[src/rtl/pc_fetch_unit_pkg.sv]
// Shared definitions for the fetch unit: default widths, the NOP encoding,
// jump-target field positions and the pc source selector.
package pc_fetch_unit_pkg;

    localparam int PC_W    = 13;
    localparam int INSTR_W = 14;
    localparam int STACK_D = 8;

    localparam logic [PC_W-1:0]    RESET_PC = 13'h0000;
    localparam logic [INSTR_W-1:0] ISA_NOP  = 14'h0000;

    // goto/call carry an 11-bit target; PCLATH supplies the two page bits above it
    localparam int JMP_FIELD_MSB = 10;
    localparam int JMP_PAGE_MSB  = 4;
    localparam int JMP_PAGE_LSB  = 3;

    typedef enum logic [2:0] {
        PC_SRC_HOLD,
        PC_SRC_INCR,
        PC_SRC_PCL,
        PC_SRC_JUMP,
        PC_SRC_POP
    } pc_src_e;

endpackage

[src/rtl/pc_fetch_unit_stack.sv]
// Circular call/return stack: pointer, saturating fill count, sticky
// overflow/underflow flags and an uncleared entry RAM with a combinational top.
module pc_fetch_unit_stack
    import pc_fetch_unit_pkg::*;
#(
    parameter int WIDTH = PC_W,
    parameter int DEPTH = STACK_D
) (
    input  logic             clk,
    input  logic             rst_n,
    input  logic             push_i,
    input  logic             pop_i,
    input  logic [WIDTH-1:0] push_data_i,
    output logic [WIDTH-1:0] top_o,
    output logic             ovf_o,
    output logic             unf_o
);

    localparam int PW = $clog2(DEPTH);
    localparam logic [PW:0] FULL = DEPTH[PW:0];

    logic [PW-1:0]    ptr_q, ptr_d;
    logic [PW:0]      count_q, count_d;
    logic             ovf_q, ovf_d;
    logic             unf_q, unf_d;
    logic [WIDTH-1:0] mem_q [DEPTH];

    // A pop always wins; a push issued in the same cycle is dropped.
    always_comb begin
        ptr_d   = ptr_q;
        count_d = count_q;
        ovf_d   = ovf_q;
        unf_d   = unf_q;
        if (pop_i) begin
            ptr_d = ptr_q - PW'(1);
            if (count_q == '0) begin
                unf_d = 1'b1;
            end else begin
                count_d = count_q - (PW+1)'(1);
            end
        end else if (push_i) begin
            ptr_d = ptr_q + PW'(1);
            if (count_q == FULL) begin
                ovf_d = 1'b1;
            end else begin
                count_d = count_q + (PW+1)'(1);
            end
        end
    end

    always_ff @(posedge clk or negedge rst_n) begin
        if (!rst_n) begin
            ptr_q   <= '0;
            count_q <= '0;
            ovf_q   <= 1'b0;
            unf_q   <= 1'b0;
        end else begin
            ptr_q   <= ptr_d;
            count_q <= count_d;
            ovf_q   <= ovf_d;
            unf_q   <= unf_d;
        end
    end

    // Entries keep their contents across reset; only the write is held off while in reset.
    always_ff @(posedge clk) begin
        if (rst_n && push_i && !pop_i) begin
            mem_q[ptr_q] <= push_data_i;
        end
    end

    assign top_o = mem_q[ptr_q - PW'(1)];
    assign ovf_o = ovf_q;
    assign unf_o = unf_q;

endmodule

[src/rtl/pc_fetch_unit.sv]
// Program counter, instruction register and return stack feeding the decoder.
// pc is a prefetch pointer: it always addresses the next instruction to fetch.
module pc_fetch_unit
    import pc_fetch_unit_pkg::*;
#(
    parameter int                    PC_WIDTH     = PC_W,
    parameter int                    INSTR_WIDTH  = INSTR_W,
    parameter int                    STACK_DEPTH  = STACK_D,
    parameter logic [PC_WIDTH-1:0]   RESET_VECTOR = RESET_PC
) (
    input  logic                   clk,
    input  logic                   rst_n,
    input  logic                   instr_rd_en,
    input  logic                   instr_flush,
    input  logic                   pc_incr_en,
    input  logic                   pc_j_en,
    input  logic                   stack_push_en,
    input  logic                   stack_pop_en,
    input  logic                   pcl_wr_en,
    input  logic [7:0]             pcl_wr_data,
    input  logic [4:0]             pclath,
    input  logic [INSTR_WIDTH-1:0] pgm_data,
    output logic [PC_WIDTH-1:0]    pgm_addr,
    output logic [INSTR_WIDTH-1:0] instr_current,
    output logic [PC_WIDTH-1:0]    pc,
    output logic                   stack_ovf,
    output logic                   stack_unf
);

    logic [PC_WIDTH-1:0]    pc_q, pc_d;
    logic [INSTR_WIDTH-1:0] ir_q, ir_d;
    logic [PC_WIDTH-1:0]    stack_top;
    pc_src_e                pc_src;

    pc_fetch_unit_stack #(
        .WIDTH (PC_WIDTH),
        .DEPTH (STACK_DEPTH)
    ) u_stack (
        .clk         (clk),
        .rst_n       (rst_n),
        .push_i      (stack_push_en),
        .pop_i       (stack_pop_en),
        .push_data_i (pc_q),
        .top_o       (stack_top),
        .ovf_o       (stack_ovf),
        .unf_o       (stack_unf)
    );

    // Only one pc update per clock: return > goto/call > computed jump > increment.
    always_comb begin
        pc_src = PC_SRC_HOLD;
        if (stack_pop_en) begin
            pc_src = PC_SRC_POP;
        end else if (pc_j_en) begin
            pc_src = PC_SRC_JUMP;
        end else if (pcl_wr_en) begin
            pc_src = PC_SRC_PCL;
        end else if (pc_incr_en) begin
            pc_src = PC_SRC_INCR;
        end

        pc_d = pc_q;
        unique case (pc_src)
            PC_SRC_POP:  pc_d = stack_top;
            PC_SRC_JUMP: pc_d = {pclath[JMP_PAGE_MSB:JMP_PAGE_LSB], ir_q[JMP_FIELD_MSB:0]};
            PC_SRC_PCL:  pc_d = {pclath, pcl_wr_data};
            PC_SRC_INCR: pc_d = pc_q + PC_WIDTH'(1);
            default:     pc_d = pc_q;
        endcase

        ir_d = ir_q;
        if (instr_flush) begin
            ir_d = ISA_NOP;
        end else if (instr_rd_en) begin
            ir_d = pgm_data;
        end
    end

    always_ff @(posedge clk or negedge rst_n) begin
        if (!rst_n) begin
            pc_q <= RESET_VECTOR;
            ir_q <= ISA_NOP;
        end else begin
            pc_q <= pc_d;
            ir_q <= ir_d;
        end
    end

    assign pgm_addr      = pc_q;
    assign pc            = pc_q;
    assign instr_current = ir_q;

endmodule

[config.mk]
export PLATFORM = asap7
export DESIGN_NAME = pc_fetch_unit
export DESIGN_NICKNAME = d
export VERILOG_FILES = /design/src/rtl/pc_fetch_unit_pkg.sv /design/src/rtl/pc_fetch_unit_stack.sv /design/src/rtl/pc_fetch_unit.sv
export SDC_FILE = /design/constraint.sdc
export NUM_CORES = 1
export LEC_CHECK = 0
export BUFFER_PORTS_ARGS = -buffer_cell BUFx2_ASAP7_75t_R
export CELL_PAD_IN_SITES_DETAIL_PLACEMENT = 1
export CELL_PAD_IN_SITES_GLOBAL_PLACEMENT = 2
export CORE_MARGIN = 1.5
export CORE_UTILIZATION = 39
export CORNER = BC
export DETAILED_ROUTE_END_ITERATION = 12
export PLACE_DENSITY_LB_ADDON = 0.1
export SYNTH_ARGS = -nofsm -noshare
export SYNTH_HDL_FRONTEND = slang
export SYNTH_SLANG_ARGS = --single-unit
[constraint.sdc]
# times in ps, capacitances in fF
create_clock -name clk -period 320 [get_ports clk]
set_clock_uncertainty 20 [all_clocks]
set_input_delay 32 -clock clk [delete_from_list [all_inputs] [get_ports clk]]
set_output_delay 32 -clock clk [all_outputs]
set_load 1 [all_outputs]
Yosys cells after proc, flatten, opt, wreduce, memory -nomap -nowiden. Memory sizes are Yosys's and may differ from the RTL's. Cells that the tools add are included.

Eq/ne operators: 7. Reductions and logical operators: 10. Bitwise logic cells: 1. Muxes and demuxes: 15. Add/subtract/negate cells: 5.

Operators by type and width (count): 13-bit case mux with 4 select lines (1); 14-bit 2-to-1 mux (2); 4-bit 2-to-1 mux (4); 13-bit by 1-bit adder with 13-bit output, second input constant (1); 3-bit 2-to-1 mux (3); 3-bit by 2-bit == test with 1-bit output, second input constant (2); 3-bit AND reduction (2); 4-bit by 1-bit adder with 4-bit output, second input constant (1); 4-bit == test, second input constant (1); 4-bit zero test (1); 2-bit 2-to-1 mux (2); 2-bit != test, second input constant (2); 2-bit nonzero test (2); 4-bit nonzero test (1); 4-bit by 1-bit subtractor with 4-bit output, second input constant (1); 3-bit by 1-bit adder with 3-bit output, second input constant (1); 3-bit by 1-bit == test with 1-bit output, second input constant (1); 3-bit == test, second input constant (1); 1-bit 2-to-1 mux (3); 3-bit by 1-bit subtractor with 3-bit output, second input constant (1); 1-bit logical AND (2); 2-bit AND reduction (1); 1-bit zero test (1); 1-bit inverter (1).

Output and inout bits: 42. RAM bits: 104. Word-level logic and storage cells: 45. Flip-flop bits (word level): 36. Memories: 1. Input bits: 36.

Memories: u_stack.mem_q (depth 8, bits a word 13, rd ports 1, clocked after memory_dff 0, write ports 1, line pc_fetch_unit_stack.sv:26) `logic [WIDTH-1:0] mem_q [DEPTH];`.

Depth between registers and ports, before layout. Gate-level depths: netlist of the first run.

Word-level depth: 6. Mapped depth: 9. Gate-level depth less buffers: 6.

Modules after synthesis. Synthesis of the first run repeated with hierarchy kept, for this count alone.

Cell total of the unflattened synthesis: 829. Area, all modules: 108.154 µm².

By module, submodules not included: pc_fetch_unit_stack (area each 77.449 µm², instances 1, cells each 580, seq. area each 33.738 µm²); pc_fetch_unit (area each 30.705 µm², instances 1, cells each 249, seq. area each 10.235 µm²).

Least setup slack after synthesis of the first run. OpenSTA, ideal clock, no wires.

Path kind: flip-flop to flip-flop. From: reg pc_q[3], in the netlist pc[3]. To: reg pc_q[12], in the netlist pc[12]. Setup time: 14.7 ps. Period minus slack after synthesis: 253.3 ps. Data arrival time: 218.6 ps. Data required time: 285.3 ps. Path slack: 66.7 ps. Stages on the path, launching flop included: 8. Path buffers: 1. Cell sequence: DFFASRHQNx1 > BUFx6f > OR5x1 > OR4x1 > OR5x1 > NAND2x1 > AO21x1 > OA21x2.

Word-level cells in the longest chain between the ends: 2.

Ends and longest elaborated chain: start, declared (line pc_fetch_unit.sv:30) `logic [PC_WIDTH-1:0] pc_q, pc_d;`; start signal, assigned (line pc_fetch_unit.sv:84) `pc_q <= pc_d;`; 13-bit by 1-bit adder with 13-bit output (line pc_fetch_unit.sv:67) `PC_SRC_INCR: pc_d = pc_q + PC_WIDTH'(1);`; 13-bit case mux with 4 select lines (line pc_fetch_unit.sv:63) `unique case (pc_src)`.

Every way passes these cells. A chain may end at the register's enable or synchronous reset.

Worst setup path in the final report of the first run.
From: reg u_stack.ptr_q[1]. To: reg pc_q[5], in the netlist pc[5].

Word-level cells in the longest chain between the ends: 3.

Ends and longest elaborated chain: start, declared (line pc_fetch_unit_stack.sv:22) `logic [PW-1:0] ptr_q, ptr_d;`; start signal, assigned (line pc_fetch_unit_stack.sv:58) `ptr_q <= ptr_d;`; 3-bit by 1-bit subtractor with 3-bit output (line pc_fetch_unit_stack.sv:72) `assign top_o = mem_q[ptr_q - PW'(1)];`; memory 8 x 13 bit; 13-bit case mux with 4 select lines (line pc_fetch_unit.sv:63).

Every way passes these cells.

==> results.txt, run 1 <==
The post-CTS clock slew at the launch and capture registers of the worst setup and hold paths is 13 ps. The half-perimeter wire length after placement is 1880 µm. The worst hold path begins at pc_j_en. TritonCTS built the clock tree.

The maximum resistive drop on vdd is 0.0115 V. Of all nets on the critical path, the largest fanout is 49. The path class of the tightest hold or removal check is primary input to flop. The post-route antenna net violation count came out at 0. The worst hold path terminates at pc[8]. Dividing the final minimum period by the clock period gives 0.860. The number of storage elements in the synthesis netlist came out at 140. The global-route wire length before repair is 4220 µm. The total number of vias came out at 8004. The startpoint identified for the worst register-to-register timing path is u_stack.ptr_q[1]. The reported leakage power came out at 73.9 nW. Grouping stages by cell kind, the critical path spends the most delay in compound AO/OA/AOI/OAI gates. The initial core utilization is 0.397. Summed over all nets, wire length on M4 after detailed routing comes to 138 µm. After floorplanning, the core was sized to cover 266 µm². The worst stage delay on the critical path is 53 ps. Setup repair after global routing left no endpoint under its margin. The startpoint class of the critical path is a flop. The share of total power dissipated in sequential elements is 0.374. The top achievable clock speed is 3640 MHz. The fraction of post-synthesis cell area in the top cell type by area is 0.288. For this run, the number of Yosys warnings is 1.

Dividing the detail-routed via count by the number of cells gives 7.10. Cell internal power was estimated by the tool at 2.46 mW. The post-synthesis instance total is 823. The worst slack after detailed placement is 50.0 ps. The biggest area contributor in the post-synthesis netlist is DFFHQNx1. The wire length on M3 is 1430 µm. The combinational fraction of design power came out at 0.448. The total global-route track usage came out at 0.0873.

The run finished with clean final reports. The clock share of power is 0.178. The number of buffers added on ports is 77.

The ratio of total power to cell area is 30500 mW/mm². The number of buffer and inverter stages on the critical path is 1. TritonCTS created 17 clock buffers. The worst max-slew margin expressed relative to the limit is 0.588. The first detailed-routing pass ran for 3 iterations. In this run the critical register-to-register path is captured at pc[5].

For this design, the sink count on the clock tree is 140. The width of the chip came out at 19.4 µm. The remaining global-route overflow came out at 0.

The number of max-slew violations in the final report is 0. The share of cells above drive strength 1 came out at 0.445. The number of I/O pins is 78. The starting DRC count in detailed routing is 208. The area enclosed by the die boundary came out at 378 µm². After layout, the worst setup slack is 44.9 ps.

Routability-driven placement finished with a final weighted congestion of 0.560. The sequential fraction of the synthesis area is 0.417. The routed wire length per instance came out at 2.44 µm. The sum of negative setup slack came out at 0 ps. The number of levels in the clock H-tree came out at 4. CTS placed an instance of BUFx4 at the clock tree root.

The net switching component of the power is 1.35 mW. The worst path in the final design needs a cycle of 275 ps, including I/O delays and setup. The max-cap violation count is 0. By area the synthesized netlist is led by DFFHQNx1, DFFASRHQNx1, OA21x2, NAND2x1, BUFx2. The flop-to-flop setup slack is 45 ps.

In this run the core area contains 60 standard-cell rows. The total setup violations reported at the end of the flow is 0. The layout overhead on the synthesized area came out at 18.6%. For this block, wires on M2 add up to 1080 µm. The wire length reported by the detailed router came out at 2760 µm.

After detailed routing, the number of remaining DRC violations is 0. The total standard cell area after synthesis came out at 105 µm². The clock latency reported for the late side of the worst-skew pair is 67 ps. The number of buffers on the longest clock path came out at 2. In this run, post-CTS repair resized a total of 0 instances.

For the worst flop-to-flop path, the logic depth is 7. The signal on the critical path passes through BUFx6f, AND2x2, AO21x1, AO221x1, OA21x2, AO32x1, NOR2x1. The vertical die dimension is 19.4 µm. Entering global routing, the biggest net connects 50 pins.

The hold violation count in the final report came to 0. The cell at the slowest stage of the critical path is DFFASRHQNx1. The worst setup path is captured at a flop. The proportion of total power due to net switching is 0.354.

The number of global-route vias before repair is 7761. The required time reported for the critical path endpoint is 351 ps. The critical path is of the flop to flop type. The actual slew at the worst max-slew pin is 132 ps.

The average cell area after synthesis came out at 0.128 µm². The synthesized netlist contains 31 unique library cells. The arrival time reported for the critical path endpoint came out at 306 ps. The number of antenna cells inserted came out at 0. The net count reported at finish is 1031. Counting instances, the worst hold path has a depth of 4.
timing repair:
action / 4_1_cts / 5_1_grt
hold endpoints to repair: 63 / 9
hold buffers: 87 / 1
setup buffers: 0 / 0
Yosys cell counts:
cell type	instances
NAND2x1	149
OA21x2	129
DFFHQNx1	104
INVx1	76
BUFx2	62
AO21x1	51
AND2x2	45
OA211x2	37
DFFASRHQNx1	36
OR3x1	20
NOR2x1	19
AOI21x1	18
AND3x1	14
AO221x1	13
XNOR2x2	9
BUFx3	7
AO32x1	5
OAI21x1	5
OR2x2	5
OR4x1	3
OR5x1	3
AND4x1	2
AO22x1	2
OA222x2	2
AOI211x1	1
BUFx6f	1
NOR3x1	1
OA22x2	1
OAI22x1	1
TIEHIx1	1
XOR2x2	1
power groups by stage:
stage          Clock [mW]  Combinational, mW  Sequential [mW]
2_1_floorplan           0               1.52             1.37
4_1_cts             0.684               1.72             1.43
3_3_place_gp            0               1.67             1.44
5_1_grt             0.704               1.79             1.45
6_report            0.678               1.71             1.43
3_5_place_dp            0               1.68             1.45
registers in the layout, summed over array words and instances (netlist names):
register,count
pc,13
u_stack.ovf_o,1
instr_current,14
u_stack.count_q,4
u_stack.unf_o,1
u_stack.ptr_q,3
u_stack.mem_q,104
logic make-up after synthesis:
family,count (synthesis),synth area share
xor+xnor,10,0.0152
simple gates,261,0.219
compound gates,265,0.267
flops,140,0.417
buf+inv,146,0.0816
other cells,1,0.000415
layout make-up:
class,instances,area [µm²]
Multi-Input combinational cell,536,52.9
Timing Repair Buffer,188,14.2
Clock inverter,13,1.92
Clock buffer,19,3.78
Sequential cell,140,44.0
Tie cell,36,1.57
Inverter,76,3.32
Tap cell,120,3.50
Fill cell,1815,141
how the worst max path moves through the flow:
stage                           startpoint  cells past startpoint      to
after floorplan                      pc[3]                      7  pc[12]
after global placement               pc[1]                      6  pc[12]
after detailed placement  u_stack.ptr_q[0]                      6  pc[11]
after CTS                 u_stack.ptr_q[0]                      6  pc[11]
after global routing      u_stack.ptr_q[0]                      6  pc[11]
final                     u_stack.ptr_q[1]                      7   pc[5]
worst min-delay path, delay by kind of cell:
family | cells | cell delay [ps]
AO/OA/AOI/OAI | 3 | 46
buffers and inverters | 1 | 23
metal layers:
metal | share of wire | GRT usage
M7 | 0 | 0
M6 | 0 | 0
M5 | 0.039 | 0.0248
M4 | 0.050 | 0.0185
M3 | 0.52 | 0.189
M2 | 0.39 | 0.190
placed cells by master, fill, tap and decap left out, drive strengths merged:
master and n:
OAI21 5, CKINVDC 3, AND4 2, AND3 14, NOR2 19, OA21 129
OR2 5, AO22 2, TIEHI 36, OR5 3, BUF 207, XNOR2 9
NAND2 149, OA222 2, AND2 45, OAI22 1, OA22 1, INV 86
NOR3 1, AOI21 18, OR3 20, DFFASRHQN 36, AO21 51, DFFHQN 104
XOR2 1, OR4 3, OA211 37, AOI211 1, AO221 13, AO32 5
stage by stage:
| stage | cells | util | power [mW] | hold slack (ps) | area, µm² |
|---|---|---|---|---|---|
| 5_1_grt | 1128 | 0.471 | 3.94 | 1.56 | 125 |
| 3_5_place_dp | 1008 | 0.425 | 3.12 | 15.9 | 113 |
| 6_report | 1128 | 0.471 | 3.81 | 4.07 | 125 |
| 4_1_cts | 1127 | 0.470 | 3.83 | 0.824 | 125 |
| 2_1_floorplan | 858 | - | 2.88 | -4.90 | 107 |
| 3_3_place_gp | 1008 | 0.425 | 3.11 | 15.3 | 113 |
Power figures use the tool's default switching activity.
==> run 2, diff against run 1 <==
--- a/config.mk
+++ b/config.mk
@@ -9,8 +9,9 @@
 export CELL_PAD_IN_SITES_DETAIL_PLACEMENT = 1
 export CELL_PAD_IN_SITES_GLOBAL_PLACEMENT = 2
 export CORE_MARGIN = 1.5
-export CORE_UTILIZATION = 39
+export CORE_UTILIZATION = 40
 export CORNER = BC
+export CTS_BUF_LIST = BUFx8_ASAP7_75t_R
 export DETAILED_ROUTE_END_ITERATION = 12
 export PLACE_DENSITY_LB_ADDON = 0.1
 export SYNTH_ARGS = -nofsm -noshare
==> results.txt, run 2 (synthesis gave the netlist of run 1 again) <==
The run finished with clean final reports. The vertical die dimension came out at 19.2 µm. At the worst endpoint, the required time is 334 ps.

The remaining global-route overflow is 0. The global-route wire length before repair is 4020 µm. The initial utilization of the core area, before any placement, comes to 0.409.

The hold slack came out at 2.75 ps. The actual slew at the worst max-slew pin is 102 ps. Timing analysis after detailed placement gives a worst setup slack of 53.1 ps.

The worst stage delay on the critical path is 69 ps. The final core area utilization came out at 0.468. The number of global-route vias before repair is 7515. The net count reported at finish came out at 989. The library cells used most frequently in the layout, excluding fill and tap cells, are NAND2x1, OA21x2, BUFx2.

The footprint of the multi-input gates came out at 52.9 µm². The library cell used most frequently in the layout, excluding fill and tap cells, is NAND2x1. The critical path goes through INVx1, BUFx3, AO221x1, OA21x2, AO32x1, NOR2x1. Across all setup checks in the final design, the least slack found is 49.3 ps.

Routability-driven placement finished with a final weighted congestion of 0.559. The tightest min-delay check is of the primary input to flop type. The critical path capture point type is a flop.

The area of the core region came out at 258 µm². The number of buffers created by CTS is 17. The startpoint class of the critical path is a flop. The ratio of total power to cell area came out at 30300 mW/mm². Setup repair after global routing left no endpoint under its margin. No sink is reached through more buffers than the 2 on the longest clock path. For this run, the top clock speed supported by timing is 3690 MHz.

The number of buffers added on ports is 77. The critical path is of the flop to flop type. The register with the most flip-flops in the layout has 104 of them.

Compared with the post-synthesis result, the final layout area differs by 14.6%. The max-cap violation count is 0. After floorplanning, the core was divided into 59 placement rows.

The total number of vias came out at 7810. The average via count per standard cell came out at 7.20. The post-route fraction of the period consumed by the critical path came out at 0.846. The hold violation count in the final report is 0.

The wire length on M4 came out at 139 µm. The total DRC errors in the routed layout came out at 0. The share of cells above drive strength 1 is 0.420.

The TritonCTS sink count came out at 140. The clock tree from TritonCTS is done. The sum of negative setup slack came out at 0 ps. The routed length on M2 came out at 1050 µm. The largest net degree at the start of global routing came out at 37. The clock latency reported for the late side of the worst-skew pair is 52 ps.

The number of standard cells in the layout, taps in and fillers out came out at 1084. The root buffer cell chosen for the clock tree is BUFx8. The post-route antenna net violation count is 0. In this run the static leakage power is 70.7 nW. The worst max-slew margin expressed relative to the limit came out at 0.681. The number of levels in the clock H-tree came out at 4. Setup violations remaining at the end of the flow were counted as 0. Counting the fill cells in the layout gives 1689. During I/O placement, the number of pins put on the boundary was 78. The post-layout minimum cycle time is 271 ps.

The post-placement cell count came out at 1006. The biggest fanout along the worst timing path is 17. u_stack.mem_q holds more flip-flops than any other register. The number of max-slew violations in the final report came out at 0. The half-perimeter wire length after placement came out at 1890 µm.

The first routing iteration left 161 violations. Wire segments on M3 add up to 1370 µm in the final route. 0 antenna diodes ended up in the layout.

Wires add up to 2660 µm. The cell at the slowest stage of the critical path is DFFASRHQNx1. The maximum resistive drop on vdd came out at 0.0129 V. The total global-route track usage came out at 0.0870.

The width of the chip is 19.2 µm. The area enclosed by the die boundary is 370 µm². The detailed-routing iteration count for the pre-antenna-repair pass came out at 4. Across the whole layout, storage elements account for 44.0 µm².

Dividing the detail-routed wire length by the instance count gives 2.46 µm. Clock-pin slew was measured on the worst setup and hold paths at 13 ps. STA puts the critical path data arrival time at 285 ps.
[run 2: changes by cell type in the layout (fill, tap and decap cells not counted), sizes merged]
cell	before	now
CKINVDC	3	1
BUF	207	164
INV	86	89
[run 2: metal layers]
metal / track usage / vias up / share of wire
M1: - / 2960 / -
M3: 0.190 / 320 / 0.52
M2: 0.190 / 4451 / 0.40
M6: 0 / 0 / 0
M4: 0.0187 / 79 / 0.052
M5: 0.0216 / 0 / 0.036
M7: 0 / - / 0
[run 2: worst max-delay path: cells and delay by family (launching register included)]
family | cells | cell delay [ps]
buffers and inverters | 2 | 86
DFF | 1 | 69
AOI/OAI and AO/OA | 3 | 66
and+or+nand+nor | 1 | 8
[run 2: where the power goes]
part | total [mW] | switching, mW | internal [mW] | leakage [nW]
Clock | 0.559 | 0.281 | 0.278 | 3.57
Combinational | 1.67 | 0.760 | 0.913 | 48.2
Sequential | 1.43 | 0.264 | 1.17 | 19.0
[run 2: path summary, 6_finish.rpt]
| path | start | end | slack, ps | cells past startpoint |
|---|---|---|---|---|
| worst max-delay path | u_stack.ptr_q[0] | pc[5] | 49 | 6 |
| worst min-delay path | stack_push_en | u_stack.ovf_o | 3 | 4 |
| worst max register to register | u_stack.ptr_q[0] | pc[5] | 49 | 6 |
| worst min register to register | u_stack.mem_q[5][7] | u_stack.mem_q[5][7] | 16 | 1 |
| max in group asynchronous | rst_n | instr_current[9] | 247 | 4 |
| min in group asynchronous | rst_n | pc[11] | 5 | 4 |
[run 2: timing repair]
| item | CTS | global route |
|---|---|---|
| hold buffers | 46 | 0 |
| endpoints found under the setup margin | 0 | 0 |
| setup buffers | 0 | 0 |
| endpoints found under the hold margin | 24 | 0 |
| gates resized for setup | 0 | 0 |
[run 2: per-stage QoR]
stage	cell area, µm²	total power, mW
floorplan	107	2.88
CTS	121	3.68
global placement	113	3.09
global route	121	3.79
finish	121	3.66
detailed placement	113	3.11
[run 2: layout make-up]
| class | instances | share of cell area |
|---|---|---|
| Clock inverter | 14 | 0.0112 |
| Sequential cell | 140 | 0.364 |
| Timing Repair Buffer | 146 | 0.0923 |
| Inverter | 76 | 0.0275 |
| Multi-Input combinational cell | 536 | 0.437 |
| Tie cell | 36 | 0.0130 |
| Tap cell | 118 | 0.0285 |
| Clock buffer | 18 | 0.0261 |
==> run 3, diff against run 2 <==
--- a/config.mk
+++ b/config.mk
@@ -5,11 +5,12 @@
 export SDC_FILE = /design/constraint.sdc
 export NUM_CORES = 1
 export LEC_CHECK = 0
+export ABC_AREA = 1
 export BUFFER_PORTS_ARGS = -buffer_cell BUFx2_ASAP7_75t_R
 export CELL_PAD_IN_SITES_DETAIL_PLACEMENT = 1
 export CELL_PAD_IN_SITES_GLOBAL_PLACEMENT = 2
 export CORE_MARGIN = 1.5
-export CORE_UTILIZATION = 40
+export CORE_UTILIZATION = 37
 export CORNER = BC
 export CTS_BUF_LIST = BUFx8_ASAP7_75t_R
 export DETAILED_ROUTE_END_ITERATION = 12
==> constraint.sdc (replaced) <==
# times in ps, capacitances in fF
create_clock -name clk -period 220 [get_ports clk]
set_clock_uncertainty 20 [all_clocks]
set_input_delay 22 -clock clk [delete_from_list [all_inputs] [get_ports clk]]
set_output_delay 22 -clock clk [all_outputs]
set_load 1 [all_outputs]
==> results.txt, run 3 <==
The flow ran to the end, and the final reports show no timing, DRC or antenna violations. The sequential fraction of the synthesis area is 0.405. Summed over all failing endpoints, the final setup total negative slack is 0 ps.

The total number of vias came out at 7749. The total global-route track usage is 0.0793. The actual slew at the worst max-slew pin came out at 98.0 ps.

The compound-gate portion of the synthesized area was 0.265. Of the total synthesized cell area, the portion taken by XOR and XNOR cells is 0.0148. The biggest fanout along the worst timing path came out at 12. In the layout the commonest cells are BUFx2, INVx1, NOR2x1. Clock tree synthesis inserted a total of 17 buffers. The post-route antenna net violation count came out at 0.

The min-delay analysis places its worst path in the category primary input to asynchronous set/reset pin. The width of the chip came out at 20.1 µm. The largest net degree at the start of global routing came out at 37. The most common library cell in the layout ignoring fill and taps is BUFx2. Counting I/O delays and the setup requirement, the final critical path takes 214 ps.

From bottom edge to top edge, the die measures 20.1 µm. The logic depth of the worst register-to-register path came out at 8. The worst setup path is launched from a flop.

In this run the worst setup path begins at u_stack.ptr_q[0]. The post-CTS clock slew at the launch and capture registers of the worst setup and hold paths is 13 ps. The remaining global-route overflow came out at 0. The reg-to-reg endpoint is pc[3].

The number of buffers added on ports came out at 77. The largest family of logic cells by synthesized area is compound AO/OA/AOI/OAI gates. The core region is 286 µm². The flop-to-flop setup slack is 6 ps. The number of levels in the clock H-tree came out at 4. The area enclosed by the die boundary is 405 µm².

The required time reported for the critical path endpoint is 234 ps. The clock net in this run drives a total of 140 sinks. The post-synthesis instance total came out at 839.

The share of cells above drive strength 1 came out at 0.336. Relative to the synthesized area, the layout overhead comes to 19.9%. In this run, synthesis produced a sequential element count of 140. By area the synthesized netlist is led by DFFHQNx1, DFFASRHQNx1, NOR2x1, AOI22x1, INVx1. The total DRC errors in the routed layout is 0.

The critical path capture point type is a flop. The top achievable clock speed is 4670 MHz. The share of flip-flops with an asynchronous set or reset came out at 0.257. The top register by number of flip-flops is u_stack.mem_q. The adder and majority cell fraction of the synthesized area is 0. The cell area that synthesis handed to floorplanning was 109 µm².

The net count of the finished layout is 1087. The maximum resistive drop on vdd is 0.00871 V. During I/O placement, the number of pins put on the boundary was 78. TritonCTS built the clock tree. The synthesized design spends more area on one cell type than any other, namely DFFHQNx1. The clock latency reported for the late side of the worst-skew pair is 49 ps. The routed wire length per instance came out at 2.16 µm. The worst max-slew margin expressed relative to the limit is 0.694. The row count came out at 62. The max-cap violation count came out at 0.

The number of buffers on the longest clock path came out at 2. The launching point of the worst reg2reg path is u_stack.ptr_q[0]. By instance count, the leading cell after synthesis is INVx1. The fraction of post-synthesis cell area in the top cell type by area came out at 0.279. The number of global-route vias before repair is 7612. The starting DRC count in detailed routing came out at 188. The critical path ends at pc[3]. The hold violation count in the final report was 0. The number of flip-flops in the largest register came out at 104.

The number of max-slew violations in the final report came to 0. Of the total synthesized cell area, the portion taken by AND, OR, NAND and NOR gates is 0.196. The hold slack came out at 2.25 ps. After synthesis, the mean cell area works out to 0.129 µm².

Synthesis instantiated 36 different standard cells from the library. The reported leakage power came out at 77.2 nW. The number of fill cells is 1905.

The congestion estimate from routability-driven global placement came to 0.559. The average via count per standard cell is 6.52. The arrival time reported for the critical path endpoint is 228 ps.

The total setup violations reported at the end of the flow came out at 0. The wire length reported by the detailed router is 2570 µm. The detailed-routing iteration count for the pre-antenna-repair pass is 4. Setup repair after global routing left no endpoint under its margin. The number of antenna cells inserted is 0. For this run, the number of Yosys warnings is 1. The half-perimeter wire length after placement is 1880 µm. The ratio of total power to cell area is 36200 mW/mm².

The post-placement cell count is 1063. The initial core utilization came out at 0.380. The most used flip-flop cell after synthesis is DFFHQNx1. The finished layout holds 1188 standard cells, fillers aside. The global-route wire length before repair is 4050 µm. The worst setup path category is flop to flop.

The post-route fraction of the period consumed by the critical path is 0.973. After synthesis, the most frequently instantiated cells are INVx1, NOR2x1, DFFHQNx1, AO21x1, AO21x2. The root buffer cell chosen for the clock tree is BUFx8.
## run 3: changes by cell type after synthesis, moves of 51 or more
| cell | change |
|---|---|
| AO21x2 | +56 |
| AOI22x1 | +51 |
| INVx1 | +68 |
| NAND2x1 | -120 |
| NOR2x1 | +122 |
| OA21x2 | -126 |
## run 3: worst min-delay path by stage
stage | endpoint | cells after the start
after CTS | pc[1] | 7
after global routing | u_stack.unf_o | 4
after global placement | instr_current[9] | 2
after detailed placement | instr_current[11] | 2
final | u_stack.ovf_o | 4
after floorplan | instr_current[0] | 0
## run 3: final cells by class
cell class	instances	area (µm²)	area share
clock inverter	14	1.36	0.0104
multi-input combinational	483	51.7	0.397
timing repair buffer	222	18.0	0.138
clock buffer	18	3.15	0.0242
tap	124	3.62	0.0278
sequential	140	44.0	0.338
tie	36	1.57	0.0121
inverter	151	6.78	0.0521
## run 3: through the flow
step / area, µm² / util / worst slack (ps) / power (mW)
finish: 130 / 0.456 / 5.90 / 4.71
global route: 130 / 0.456 / 0.339 / 4.88
CTS: 130 / 0.455 / 1.25 / 4.73
detailed placement: 119 / 0.416 / -0.281 / 3.89
global placement: 119 / 0.416 / 3.21 / 3.87
floorplan: 110 / - / 16.0 / 3.54
## run 3: report_power, final
group	switching, mW	internal [mW]
registers	0.152	1.60
clock network	0.410	0.404
logic	1.26	0.883
total	1.82	2.89
## run 3: routing by layer
| layer | wire length (µm) | global-route usage | up-vias | part of all wire |
|---|---|---|---|---|
| M7 | 0 | 0 | - | 0 |
| M6 | 0 | 0 | 0 | 0 |
| M5 | 34 | 0.0138 | 0 | 0.013 |
| M4 | 202 | 0.0320 | 37 | 0.079 |
| M3 | 1240 | 0.159 | 288 | 0.48 |
| M2 | 1090 | 0.181 | 4371 | 0.42 |
| M1 | - | - | 3053 | - |
## run 3: cell families after synthesis
family / after synthesis
simple gates: 220
compound gates: 253
buf+inv: 215
xor+xnor: 10
other cells: 1
flops: 140
## run 3: critical path, stage by stage (launching register included)
cell and delay, ps:
DFFASRHQNx1 51, BUFx3 21, AND2x4 16, NOR2x2 8
NOR2x2 19, INVx5 20, AOI21x1 16, OAI21x1 9
AOI21x1 11
## run 3: what timing repair did
item / 4_1_cts / 5_1_grt
hold buffers: 91 / 0
setup buffers: 1 / 1
hold endpoints to repair: 68 / 0
gates resized for setup: 1 / 2
setup endpoints to repair: 10 / 12
pin swaps: 0 / 1
